File: src/rtl/rv32_fxmadd_seq_if.sv
// Handshake and datapath bundle between issue logic, the fxmadd sequencer and the fxmadd unit.
// FXMADD_SEQ_ABORT_EN adds the abort request line.
interface rv32_fxmadd_seq_if #(
  parameter int unsigned MAX_LEN_W = 8
);
  logic                 cmd_valid;
  logic                 cmd_ready;
  logic [MAX_LEN_W-1:0] cmd_len;
  logic [2:0]           cmd_scale;
  logic [31:0]          cmd_init;

  logic                 op_valid;
  logic                 op_ready;
  logic [31:0]          op_a;
  logic [31:0]          op_b;

  logic                 cfg_valid;
  logic                 cfg_ready;
  logic [2:0]           cfg_slot;
  logic [4:0]           cfg_scale;

  logic [31:0]          fx_mul_op_1;
  logic [31:0]          fx_mul_op_2;
  logic [31:0]          fx_add_op;
  logic [2:0]           fx_selected_scale;
  logic                 fx_write_enable;
  logic [4:0]           fx_new_scale;
  logic [31:0]          fx_result;

  logic                 res_valid;
  logic                 res_ready;
  logic [31:0]          res_data;

  logic                 busy;
`ifdef FXMADD_SEQ_ABORT_EN
  logic                 abort;
`endif

  // Issue side together with the fxmadd unit model.
  modport master (
    output cmd_valid, cmd_len, cmd_scale, cmd_init,
    output op_valid, op_a, op_b,
    output cfg_valid, cfg_slot, cfg_scale,
    output res_ready, fx_result,
`ifdef FXMADD_SEQ_ABORT_EN
    output abort,
`endif
    input  cmd_ready, op_ready, cfg_ready,
    input  fx_mul_op_1, fx_mul_op_2, fx_add_op,
    input  fx_selected_scale, fx_write_enable, fx_new_scale,
    input  res_valid, res_data, busy
  );

  modport slave (
    input  cmd_valid, cmd_len, cmd_scale, cmd_init,
    input  op_valid, op_a, op_b,
    input  cfg_valid, cfg_slot, cfg_scale,
    input  res_ready, fx_result,
`ifdef FXMADD_SEQ_ABORT_EN
    input  abort,
`endif
    output cmd_ready, op_ready, cfg_ready,
    output fx_mul_op_1, fx_mul_op_2, fx_add_op,
    output fx_selected_scale, fx_write_enable, fx_new_scale,
    output res_valid, res_data, busy
  );
endinterface

File: src/rtl/rv32_fxmadd_seq.sv
// Dot-product sequencer and scale-table write arbiter for the fixed-point multiply-add unit.
// Optional FXMADD_SEQ_ABORT_EN adds an abort input that cancels a running or finished command.
module rv32_fxmadd_seq #(
  parameter int unsigned MAX_LEN_W = 8
) (
  input logic              clk,
  input logic              rstn,
  rv32_fxmadd_seq_if.slave bus
);

  typedef enum logic [1:0] {
    IDLE,
    RUN,
    DONE
  } state_t;

  state_t               state, state_nxt;
  logic [31:0]          acc, acc_nxt;
  logic [MAX_LEN_W-1:0] cnt, cnt_nxt;
  logic [2:0]           scale, scale_nxt;
  logic                 abort_req;

  logic                 cmd_ready_c, op_ready_c, cfg_ready_c, res_valid_c;
  logic [31:0]          mul_op_1_c, mul_op_2_c, add_op_c;
  logic [2:0]           sel_scale_c;
  logic                 we_c;
  logic [4:0]           new_scale_c;

`ifdef FXMADD_SEQ_ABORT_EN
  assign abort_req = bus.abort;
`else
  assign abort_req = 1'b0;
`endif

  always_ff @(posedge clk or negedge rstn) begin
    if (!rstn) begin
      state <= IDLE;
      acc   <= '0;
      cnt   <= '0;
      scale <= '0;
    end else begin
      state <= state_nxt;
      acc   <= acc_nxt;
      cnt   <= cnt_nxt;
      scale <= scale_nxt;
    end
  end

  always_comb begin
    state_nxt   = state;
    acc_nxt     = acc;
    cnt_nxt     = cnt;
    scale_nxt   = scale;
    cmd_ready_c = 1'b0;
    op_ready_c  = 1'b0;
    cfg_ready_c = 1'b0;
    res_valid_c = 1'b0;
    mul_op_1_c  = '0;
    mul_op_2_c  = '0;
    add_op_c    = '0;
    sel_scale_c = '0;
    we_c        = 1'b0;
    new_scale_c = '0;

    unique case (state)
      IDLE: begin
        cfg_ready_c = 1'b1;
        // A pending config write blocks the command for this cycle, so the
        // command always sees the freshly written scale on the next one.
        cmd_ready_c = !bus.cfg_valid;
        if (bus.cfg_valid) begin
          we_c        = 1'b1;
          sel_scale_c = bus.cfg_slot;
          new_scale_c = bus.cfg_scale;
        end else if (bus.cmd_valid) begin
          acc_nxt   = bus.cmd_init;
          cnt_nxt   = bus.cmd_len;
          scale_nxt = bus.cmd_scale;
          state_nxt = (bus.cmd_len == '0) ? DONE : RUN;
        end
      end

      RUN: begin
        // Abort wins over an operand handshake by withholding op_ready.
        op_ready_c  = !abort_req;
        mul_op_1_c  = bus.op_a;
        mul_op_2_c  = bus.op_b;
        add_op_c    = acc;
        sel_scale_c = scale;
        if (abort_req) begin
          state_nxt = IDLE;
        end else if (bus.op_valid) begin
          acc_nxt = bus.fx_result;
          cnt_nxt = cnt - MAX_LEN_W'(1);
          if (cnt == MAX_LEN_W'(1)) begin
            state_nxt = DONE;
          end
        end
      end

      DONE: begin
        res_valid_c = !abort_req;
        if (abort_req || bus.res_ready) begin
          state_nxt = IDLE;
        end
      end

      default: state_nxt = IDLE;
    endcase
  end

  assign bus.cmd_ready         = cmd_ready_c;
  assign bus.op_ready          = op_ready_c;
  assign bus.cfg_ready         = cfg_ready_c;
  assign bus.res_valid         = res_valid_c;
  assign bus.res_data          = acc;
  assign bus.busy              = (state != IDLE);
  assign bus.fx_mul_op_1       = mul_op_1_c;
  assign bus.fx_mul_op_2       = mul_op_2_c;
  assign bus.fx_add_op         = add_op_c;
  assign bus.fx_selected_scale = sel_scale_c;
  assign bus.fx_write_enable   = we_c;
  assign bus.fx_new_scale      = new_scale_c;

endmodule

File: src/flat_wrapper.sv
// flat-port wrapper written by rule: the top's interface ports become plain ports
module rv32_fxmadd_seq_flat 
#(
  parameter int unsigned MAX_LEN_W = 8
)
  (clk, rstn, bus_cmd_valid, bus_cmd_len, bus_cmd_scale, bus_cmd_init, bus_op_valid, bus_op_a, bus_op_b, bus_cfg_valid, bus_cfg_slot, bus_cfg_scale, bus_res_ready, bus_fx_result, bus_cmd_ready, bus_op_ready, bus_cfg_ready, bus_fx_mul_op_1, bus_fx_mul_op_2, bus_fx_add_op, bus_fx_selected_scale, bus_fx_write_enable, bus_fx_new_scale, bus_res_valid, bus_res_data, bus_busy);
  rv32_fxmadd_seq_if #(.MAX_LEN_W(MAX_LEN_W)) bus_i ();
  input logic clk;
  input logic rstn;
  input wire logic [$bits(bus_i.cmd_valid)-1:0] bus_cmd_valid;
  input wire logic [$bits(bus_i.cmd_len)-1:0] bus_cmd_len;
  input wire logic [$bits(bus_i.cmd_scale)-1:0] bus_cmd_scale;
  input wire logic [$bits(bus_i.cmd_init)-1:0] bus_cmd_init;
  input wire logic [$bits(bus_i.op_valid)-1:0] bus_op_valid;
  input wire logic [$bits(bus_i.op_a)-1:0] bus_op_a;
  input wire logic [$bits(bus_i.op_b)-1:0] bus_op_b;
  input wire logic [$bits(bus_i.cfg_valid)-1:0] bus_cfg_valid;
  input wire logic [$bits(bus_i.cfg_slot)-1:0] bus_cfg_slot;
  input wire logic [$bits(bus_i.cfg_scale)-1:0] bus_cfg_scale;
  input wire logic [$bits(bus_i.res_ready)-1:0] bus_res_ready;
  input wire logic [$bits(bus_i.fx_result)-1:0] bus_fx_result;
  output wire logic [$bits(bus_i.cmd_ready)-1:0] bus_cmd_ready;
  output wire logic [$bits(bus_i.op_ready)-1:0] bus_op_ready;
  output wire logic [$bits(bus_i.cfg_ready)-1:0] bus_cfg_ready;
  output wire logic [$bits(bus_i.fx_mul_op_1)-1:0] bus_fx_mul_op_1;
  output wire logic [$bits(bus_i.fx_mul_op_2)-1:0] bus_fx_mul_op_2;
  output wire logic [$bits(bus_i.fx_add_op)-1:0] bus_fx_add_op;
  output wire logic [$bits(bus_i.fx_selected_scale)-1:0] bus_fx_selected_scale;
  output wire logic [$bits(bus_i.fx_write_enable)-1:0] bus_fx_write_enable;
  output wire logic [$bits(bus_i.fx_new_scale)-1:0] bus_fx_new_scale;
  output wire logic [$bits(bus_i.res_valid)-1:0] bus_res_valid;
  output wire logic [$bits(bus_i.res_data)-1:0] bus_res_data;
  output wire logic [$bits(bus_i.busy)-1:0] bus_busy;
  assign bus_i.cmd_valid = bus_cmd_valid;
  assign bus_i.cmd_len = bus_cmd_len;
  assign bus_i.cmd_scale = bus_cmd_scale;
  assign bus_i.cmd_init = bus_cmd_init;
  assign bus_i.op_valid = bus_op_valid;
  assign bus_i.op_a = bus_op_a;
  assign bus_i.op_b = bus_op_b;
  assign bus_i.cfg_valid = bus_cfg_valid;
  assign bus_i.cfg_slot = bus_cfg_slot;
  assign bus_i.cfg_scale = bus_cfg_scale;
  assign bus_i.res_ready = bus_res_ready;
  assign bus_i.fx_result = bus_fx_result;
  assign bus_cmd_ready = bus_i.cmd_ready;
  assign bus_op_ready = bus_i.op_ready;
  assign bus_cfg_ready = bus_i.cfg_ready;
  assign bus_fx_mul_op_1 = bus_i.fx_mul_op_1;
  assign bus_fx_mul_op_2 = bus_i.fx_mul_op_2;
  assign bus_fx_add_op = bus_i.fx_add_op;
  assign bus_fx_selected_scale = bus_i.fx_selected_scale;
  assign bus_fx_write_enable = bus_i.fx_write_enable;
  assign bus_fx_new_scale = bus_i.fx_new_scale;
  assign bus_res_valid = bus_i.res_valid;
  assign bus_res_data = bus_i.res_data;
  assign bus_busy = bus_i.busy;
  rv32_fxmadd_seq #(.MAX_LEN_W(MAX_LEN_W)) u_core (.clk(clk), .rstn(rstn), .bus(bus_i));
endmodule
File: config.mk
export PLATFORM = ihp-sg13g2
export DESIGN_NAME = rv32_fxmadd_seq_flat
export DESIGN_NICKNAME = d
export VERILOG_FILES = /design/src/rtl/rv32_fxmadd_seq_if.sv /design/src/rtl/rv32_fxmadd_seq.sv /design/src/flat_wrapper.sv
export SDC_FILE = /design/constraint.sdc
export NUM_CORES = 1
export LEC_CHECK = 0
export BUFFER_PORTS_ARGS = -buffer_cell sg13g2_buf_2
export CAP_MARGIN = 10
export CORE_ASPECT_RATIO = 1.4
export CORE_UTILIZATION = 35
export DETAILED_ROUTE_END_ITERATION = 8
export GPL_TIMING_DRIVEN = 1
export HOLD_SLACK_MARGIN = 0.03
export PLACE_DENSITY = 0.82
export SYNTH_ARGS = -nofsm -noshare
export SYNTH_HDL_FRONTEND = slang
export SYNTH_SLANG_ARGS = --single-unit
File: constraint.sdc
create_clock -name clk -period 1 [get_ports clk]
set_input_delay 0.2 -clock clk [delete_from_list [all_inputs] [get_ports clk]]
set_output_delay 0.2 -clock clk [all_outputs]
set_load 0.03 [all_outputs]
==> reports/metrics.cfg, run 1 <==
[power]
vdd_drop_max_v=0.0477
p_per_area_nw_per_um2=1760
power.total_uw=19300
leakagePower_uw=0.413

[timing]
finalMaxSlewViolations=0
rsz0062_at_grt=true
period_needed_ns=1.18
final-hold-violation-count=0
setup_ws_ns=-0.181
final-setup-viol-count=118
clock.fmax_mhz=847
slew_headroom=0.912
fanout_violations=0
final_min_period_over_clock_period=1.18
finClkSkew_ns=0.00212
worst_pin_slew_ns=0.222
holdWs_ns=0.227

[critical_path]
critPathCaptureType=output port
reg2reg_from=u_core.state[1]
crit_required_ns=0.80
crit_path_start=u_core.state[1]
crit_fanout=8
start_kind=register
cp.arrival_ns=0.98
crit_type=register to output port

[layout]
fin_cells=682
insertedDiodeCount=0
nNetsFinal=834
design_area_um2=10900
drive_gt1_frac=0.638
fin_util=0.728
area_delta_synth_final_pct=103

[clock_network]
path_clk_slew_ns=0.03
cts_tree=built
htree_levels=3
clock_sinks=45
clk_latency_ns=0.17
clk_path_buf_depth=2
cts_hold_buf=0
cts_buffers=9
clockRootBuffer=buf_8

[place]
dp_hpwl_mm=16.4
port_buffers=294
globalplace.congestion=0.650
dp.cells=656
dpl_cell_area_um2=8750

[global_route]
antenna_found_initial=0
grt_max_degree=9
top_usage_layer=Metal2
grt_pass1_vias=3738
track_usage=0.109
use_metal4=0.00719
grt_use_metal3=0.150
overflow=0
grt_util_metal2=0.296
grt_pass1_wl_mm=30.1

[floorplan]
die_area_um2=25500
num_rows=38
ios=295
core_um2=15000
die_h_um=182
die_x_um=140
taps=0
initial_core_util=0.359

[routing]
via_per_inst=5.41
ant_nets=0
drt_iter0_drc=193
drc=0
wl_per_cell_um=31.9
dr.pass1.iters=4
vias=3687
drt_wl_total_mm=21.8

[synthesis]
ys_seq_elements=45
synthCells=324
syn-cell-area_um2=5400
yosys.area.top_type=dfrbpq_1
synth-seq-area-share=0.408
synth_cell_types=25
synth_top_area_frac=0.408
synth_common_cells=104 x and2_1, 68 x mux2_1, 45 x dfrbpq_1
syn-num-nets=477
synth.most_common_cell=and2_1
synth_ff_type=dfrbpq_1
synth_area_leaders=dfrbpq_1 41%, mux2_1 23%, and2_1 17%
yosysWarnings=1
syn_avg_cell_area_um2=16.7

[outcome]
outcome=finished with violations
violations=setup timing

[worst_hold_path]
hold_class=primary input to register
worstHoldStart=bus_cmd_scale[2]

[job]
max_cap_viol_count=0

==> final cells by class <==
type	count	area, um^2
clock inverter	3	16.3
sequential	45	2210
inverter	13	83.5
fill	623	4090
timing repair buffer	368	5420
multi-input combinational	244	3000
clock buffer	9	212
==> kinds of logic after synthesis <==
group	count (synthesis)	synth area share
flops	45	0.408
mux	68	0.229
compound gates	25	0.0466
buf+inv	35	0.0615
simple gates	151	0.255
==> per-stage QoR <==
| step | worst slack (ns) | setup TNS [ns] |
|---|---|---|
| 5_1_grt | -0.249 | -24.37 |
| 6_report | -0.181 | -15.48 |
| 3_5_place_dp | -0.0716 | -3.27 |
| 3_3_place_gp | -0.0233 | -0.257 |
| 2_1_floorplan | -0.0162 | -1.15 |
| 4_1_cts | -0.190 | -15.75 |
==> layout by cell type (no fill, tap or decap), drive strengths merged <==
master / n
nor2b: 1
a21o: 1
buf: 377
or2: 3
dfrbpq: 45
o21ai: 12
or4: 1
nor3: 4
nand2b: 6
and2: 104
or3: 1
a21oi: 3
mux2: 68
nor4: 3
a22oi: 9
nand4: 4
nor2: 8
inv: 16
nand2: 7
nand3: 9
==> report_power, final <==
part | internal [uW] | total, uW | switching, uW
combinational | 7960 | 14000 | 6020
sequential | 3720 | 4190 | 475
clock | 670 | 1110 | 439
==> critical path, cell delays in order, from the launching register on <==
cell      delay, ns
dfrbpq_1       0.17
nand2b_2       0.12
inv_4          0.06
buf_2          0.11
buf_4          0.12
and2_1         0.11
buf_4          0.12
==> final timing paths <==
check | to | slack (ns) | cells after the start
worst max register to register | u_core.bus.res_data[25] | -0.15 | 9
worst min register to register | u_core.cnt[7] | 0.33 | 2
worst min-delay path | u_core.scale[2] | 0.23 | 2
min in group asynchronous | u_core.bus.res_data[15] | 0.30 | 1
worst max-delay path | bus_fx_mul_op_2[16] | -0.18 | 6
max in group asynchronous | u_core.bus.res_data[18] | 0.41 | 2
==> flip-flops by register name (all words and copies together) (netlist names) <==
| signal | cells |
|---|---|
| u_core.cnt | 8 |
| u_core.state | 2 |
| u_core.scale | 3 |
| u_core.bus.res_data | 32 |
==> routing by layer <==
layer,part of all wire,wire [um]
Metal5,0.000046,1
Metal4,0.033,714
Metal3,0.39,8560
Metal2,0.57,12500
==> timing repair <==
| action | 4_1_cts | 5_1_grt |
|---|---|---|
| endpoints found under the hold margin | 0 | 0 |
| endpoints found under the setup margin | 145 | 149 |
| resized for setup | 194 | 66 |
| pin swaps | 47 | 16 |
| setup buffers | 5 | 10 |
(Power assumes the default switching activity.)
==> run 2, diff against run 1 <==
- CORE_MARGIN: unset -> 22
- SETUP_SLACK_MARGIN: unset -> 0.02
==> run 2 against run 1 <==
  * The flow still finishes with violations (setup timing)
  * Highest routed layer is now Metal4
  * Design area up 11%
  * Critical path depth unchanged
  * Fmax up 0.31%
  * Hold slack worse by 0.0081 ns
  * Count of clock-buffer cells in the layout unchanged
  * Cell count up 2.9%
  * Largest power group unchanged
==> reports/metrics.cfg, run 2 (same netlist as run 1, synthesis figures left out) <==
[outcome]
outcome=finished with violations
violations=setup timing

[power]
leakagePower_uw=0.391  ; -5.4%
power.total_uw=21900  ; +14%
p_per_area_nw_per_um2=1810  ; +2.7%
vdd_drop_max_v=0.0303  ; -37%

[routing]
vias=3981  ; +8.0%
ant_nets=0  ; unchanged
drc=0  ; unchanged
dr.pass1.iters=4  ; unchanged
drt_wl_total_mm=26.4  ; +21%
drt_iter0_drc=271  ; +40%
via_per_inst=5.67  ; +4.9%
wl_per_cell_um=37.6  ; +18%

[timing]
setup_tns_ns=-17.31  ; -1.83 ns
setup_ws_ns=-0.177  ; +0.00360 ns
slew_headroom=0.927  ; +0.0158
finClkSkew_ns=0.00322  ; +0.00110 ns
clock.fmax_mhz=850  ; +0.31%
finalMaxSlewViolations=0  ; unchanged
final-hold-violation-count=0  ; unchanged
fanout_violations=0  ; unchanged
final_min_period_over_clock_period=1.18  ; -0.00360
worst_pin_slew_ns=0.182  ; -0.0397 ns
rsz0062_at_grt=true
final-setup-viol-count=141  ; +19%
period_needed_ns=1.18  ; -0.00360 ns

[place]
globalplace.congestion=0.671  ; +3.2%
dpl_cell_area_um2=8800  ; +0.56%
dp_hpwl_mm=18.4  ; +13%
port_buffers=294  ; unchanged
dp.cells=659  ; +0.46%

[clock_network]
path_clk_slew_ns=0.03  ; about the same
cts_hold_buf=0  ; unchanged
htree_levels=3  ; unchanged
clockRootBuffer=buf_8
cts_buffers=9  ; unchanged
clock_sinks=45  ; unchanged
cts_tree=built
clk_latency_ns=0.18  ; about the same
clk_path_buf_depth=2  ; unchanged

[layout]
fill_cells=484  ; -22%
final_cell_mix=197 x buf_2, 140 x buf_8, 102 x and2_2
drive_gt1_frac=0.701  ; +0.0630
fin_cells=702  ; +2.9%
design_area_um2=12100  ; +11%
layout_commonest_cell=buf_2
largest_reg_flops=32  ; unchanged
insertedDiodeCount=0  ; unchanged
area_delta_synth_final_pct=125
nNetsFinal=854  ; +2.4%

[critical_path]
start_kind=register
crit_fanout=8  ; unchanged
critPathCaptureType=output port
cp.arrival_ns=0.98  ; about the same
crit_required_ns=0.80  ; about the same
crit_type=register to output port

[global_route]
grt_pass1_wl_mm=35.5  ; +18%
grt_max_degree=9  ; unchanged
antenna_found_initial=0  ; unchanged
grt_pass1_vias=4000  ; +7.0%
overflow=0  ; unchanged
track_usage=0.119  ; +0.0106

[floorplan]
num_rows=38  ; unchanged
initial_core_util=0.359  ; unchanged
die_x_um=149  ; +6.4%
core_um2=15000  ; unchanged
ios=295  ; unchanged
die_area_um2=28400  ; +12%
taps=0  ; unchanged
die_h_um=191  ; +4.9%

[job]
max_cap_viol_count=0  ; unchanged

[worst_hold_path]
hold_class=primary input to register

run 2: changes by cell type in the layout (fill, tap and decap cells not counted), sizes merged:
| cell | delta |
|---|---|
| buf | +20 |
run 2: final cells by class:
class | count | area [um^2] | area share
repair buffers | 388 | 6510 | 0.537
inverters | 13 | 92.5 | 0.00763
multi-input cells | 244 | 3090 | 0.255
clock inverters | 3 | 16.3 | 0.00135
clock buffers | 9 | 212 | 0.0175
flip-flops and latches | 45 | 2210 | 0.182
run 2: worst paths after layout:
kind / endpoint / cells past startpoint / startpoint / slack, ns
min in group asynchronous: u_core.bus.res_data[8] / 1 / rstn / 0.30
setup / recovery: bus_fx_mul_op_1[23] / 6 / u_core.state[1] / -0.18
hold reg to reg: u_core.scale[1] / 1 / u_core.scale[1] / 0.32
hold / removal: u_core.scale[0] / 2 / bus_cmd_scale[0] / 0.22
max in group asynchronous: u_core.cnt[4] / 3 / rstn / 0.44
setup reg to reg: u_core.bus.res_data[5] / 8 / u_core.state[0] / -0.10
run 2: power by group:
part,internal (uW),switching (uW)
sequential,3720,539
clock,670,475
combinational,9930,6600
total,14300,7610
run 2: routing by layer:
layer   wire length (um)  up-vias  global-route usage
Metal3             11400      196               0.177
Metal2             13600     1901               0.311
Metal4              1430        0             0.00616
Metal5                 0        -                   0
Metal1                 -     1884                   -
run 2: critical path: stages, from the launching register on:
cell      delay [ns]
dfrbpq_2        0.18
nand2b_2        0.15
inv_8           0.08
buf_16          0.11
buf_16          0.08
and2_2          0.12
buf_8           0.09
run 2: stage by stage:
step	hold slack (ns)	utilization	setup slack [ns]
2_1_floorplan	0.285	-	-0.0143
3_3_place_gp	0.304	0.586	-0.0475
3_5_place_dp	0.315	0.586	-0.0551
4_1_cts	0.209	0.775	-0.165
5_1_grt	0.209	0.807	-0.239
6_report	0.219	0.807	-0.177
run 2: timing repair:
action,CTS,global route
setup buffers,23,12
pin swaps,66,18
endpoints found under the setup margin,144,154
resized for setup,305,35
==> run 3, diff against run 2 <==
- RECOVER_POWER: unset -> 50
==> run 3 against run 2 <==
  * The flow still finishes with violations (setup timing)
  * Cell count did not move
  * Core utilization fell by 0.49 points
  * Sequential power barely moved
  * Count of clock-buffer cells in the layout did not move
  * Fmax fell by 0.24%
  * Clock power barely moved
  * Hold slack barely moved
  * First-iteration DRC count fell by 8.5%
  * Critical endpoint unchanged
==> reports/metrics.cfg, run 3 (same netlist as run 1, synthesis figures left out) <==
[outcome]
outcome=finished with violations
violations=setup timing

[power]
leakagePower_uw=0.391  ; +0.24%
p_per_area_nw_per_um2=1820  ; +0.58%
vdd_drop_max_v=0.0304  ; +0.34%

[clock_network]
clock_sinks=45  ; unchanged
cts_buffers=9  ; unchanged
cts_hold_buf=0  ; unchanged
clk_latency_ns=0.18  ; about the same
clk_path_buf_depth=2  ; unchanged
htree_levels=3  ; unchanged
cts_tree=built
path_clk_slew_ns=0.03  ; about the same
clockRootBuffer=buf_8

[floorplan]
num_rows=38  ; unchanged
die_area_um2=28400  ; unchanged
die_x_um=149  ; unchanged
die_h_um=191  ; unchanged
taps=0  ; unchanged
core_um2=15000  ; unchanged
initial_core_util=0.359  ; unchanged
ios=295  ; unchanged

[routing]
wl_per_cell_um=37.6  ; about the same
via_per_inst=5.67  ; -0.10%
drt_wl_total_mm=26.4  ; about the same
vias=3977  ; -0.10%
drc=0  ; unchanged
drt_iter0_drc=248  ; -8.5%
ant_nets=0  ; unchanged
dr.pass1.iters=4  ; unchanged

[place]
globalplace.congestion=0.671  ; unchanged
port_buffers=294  ; unchanged
dpl_cell_area_um2=8800  ; unchanged
dp_hpwl_mm=18.4  ; unchanged
dp_slack_ns=-0.0551  ; unchanged

[critical_path]
r2r_slack_ns=-0.10  ; about the same
cp.arrival_ns=0.98  ; about the same
start_kind=register
crit_fanout=8  ; unchanged
crit_path_start=u_core.state[1]
crit_required_ns=0.80  ; about the same
critPathCaptureType=output port
reg2reg_from=u_core.state[0]
crit_type=register to output port

[timing]
slew_headroom=0.905  ; -0.0229
finalMaxSlewViolations=0  ; unchanged
clock.fmax_mhz=848  ; -0.24%
final-hold-violation-count=0  ; unchanged
final-setup-viol-count=141  ; unchanged
setup_ws_ns=-0.180  ; -0.00279 ns
final_min_period_over_clock_period=1.18  ; +0.00279
rsz0062_at_grt=true
worst_pin_slew_ns=0.239  ; +0.0573 ns
period_needed_ns=1.18  ; +0.00279 ns
fanout_violations=0  ; unchanged
finClkSkew_ns=0.00317  ; -0.0000491 ns

[layout]
fill_cells=494  ; +2.1%
design_area_um2=12000  ; -0.61%
largest_reg_flops=32  ; unchanged
drive_gt1_frac=0.692  ; -0.00855
layout_commonest_cell=buf_2
fin_util=0.802  ; -0.00495
insertedDiodeCount=0  ; unchanged
area_delta_synth_final_pct=123
nNetsFinal=854  ; unchanged
seq_area_um2=2210  ; unchanged
multi_input_area_um2=3090  ; unchanged
final_cell_mix=196 x buf_2, 136 x buf_8, 102 x and2_2

[global_route]
grt_max_degree=9  ; unchanged
grt_pass1_vias=4000  ; unchanged
grt_pass1_wl_mm=35.5  ; unchanged
antenna_found_initial=0  ; unchanged
track_usage=0.119  ; unchanged
overflow=0  ; unchanged

[worst_hold_path]
worstHoldStart=bus_cmd_scale[0]
hold_class=primary input to register

[job]
max_cap_viol_count=0  ; unchanged

==> run 3: changes by cell type in the layout (fill, tap and decap cells not counted) <==
cell | previous run | this run
buf_4 | 2 | 1
buf_8 | 140 | 136
buf_1 | 27 | 33
buf_2 | 197 | 196
==> run 3: final timing paths <==
path	to	depth (start not counted)
min	u_core.scale[0]	2
min reg2reg	u_core.scale[1]	1
min in group asynchronous	u_core.bus.res_data[8]	1
max	bus_fx_mul_op_1[23]	6
max in group asynchronous	u_core.bus.res_data[19]	3
max reg2reg	u_core.bus.res_data[5]	8
==> run 3: area by class of cell <==
class	count	area share
clock buffer	9	0.0176
clock inverter	3	0.00136
inverter	13	0.00768
multi-input combinational	244	0.256
sequential	45	0.183
timing repair buffer	388	0.534
==> run 3: repair_timing <==
item                                    CTS  global route
gates resized for setup                 305            35
pin swaps                                66            18
endpoints found under the setup margin  144           154
setup buffers                            23            12
gates cloned                              0             0
==> run 3: power breakdown <==
part / internal (uW) / switching, uW
registers: 3720 / 541
logic: 9910 / 6610
clock network: 670 / 472
total: 14300 / 7620
==> run 3: worst max-delay path, cell delays in order, from the launching register on <==
cell and delay [ns]:
dfrbpq_2 0.18, nand2b_2 0.15, inv_8 0.08, buf_16 0.11
buf_16 0.08, and2_2 0.12, buf_8 0.09
==> run 3: per-layer routing <==
metal / wire length [um] / track usage / vias up / part of all wire
Metal1: - / - / 1884 / -
Metal4: 1360 / 0.00616 / 0 / 0.051
Metal2: 13600 / 0.311 / 1907 / 0.52
Metal3: 11400 / 0.177 / 186 / 0.43
Metal5: 0 / 0 / - / 0
==> run 3: per-stage QoR <==
stage | hold slack, ns | total power [uW] | setup TNS (ns) | instances
2_1_floorplan | 0.285 | 10400 | -0.103 | 324
3_3_place_gp | 0.304 | 13800 | -1.37 | 659
3_5_place_dp | 0.315 | 14100 | -2.52 | 659
4_1_cts | 0.209 | 20400 | -16.82 | 692
5_1_grt | 0.209 | 22700 | -26.48 | 702
6_report | 0.219 | 21900 | -17.39 | 702
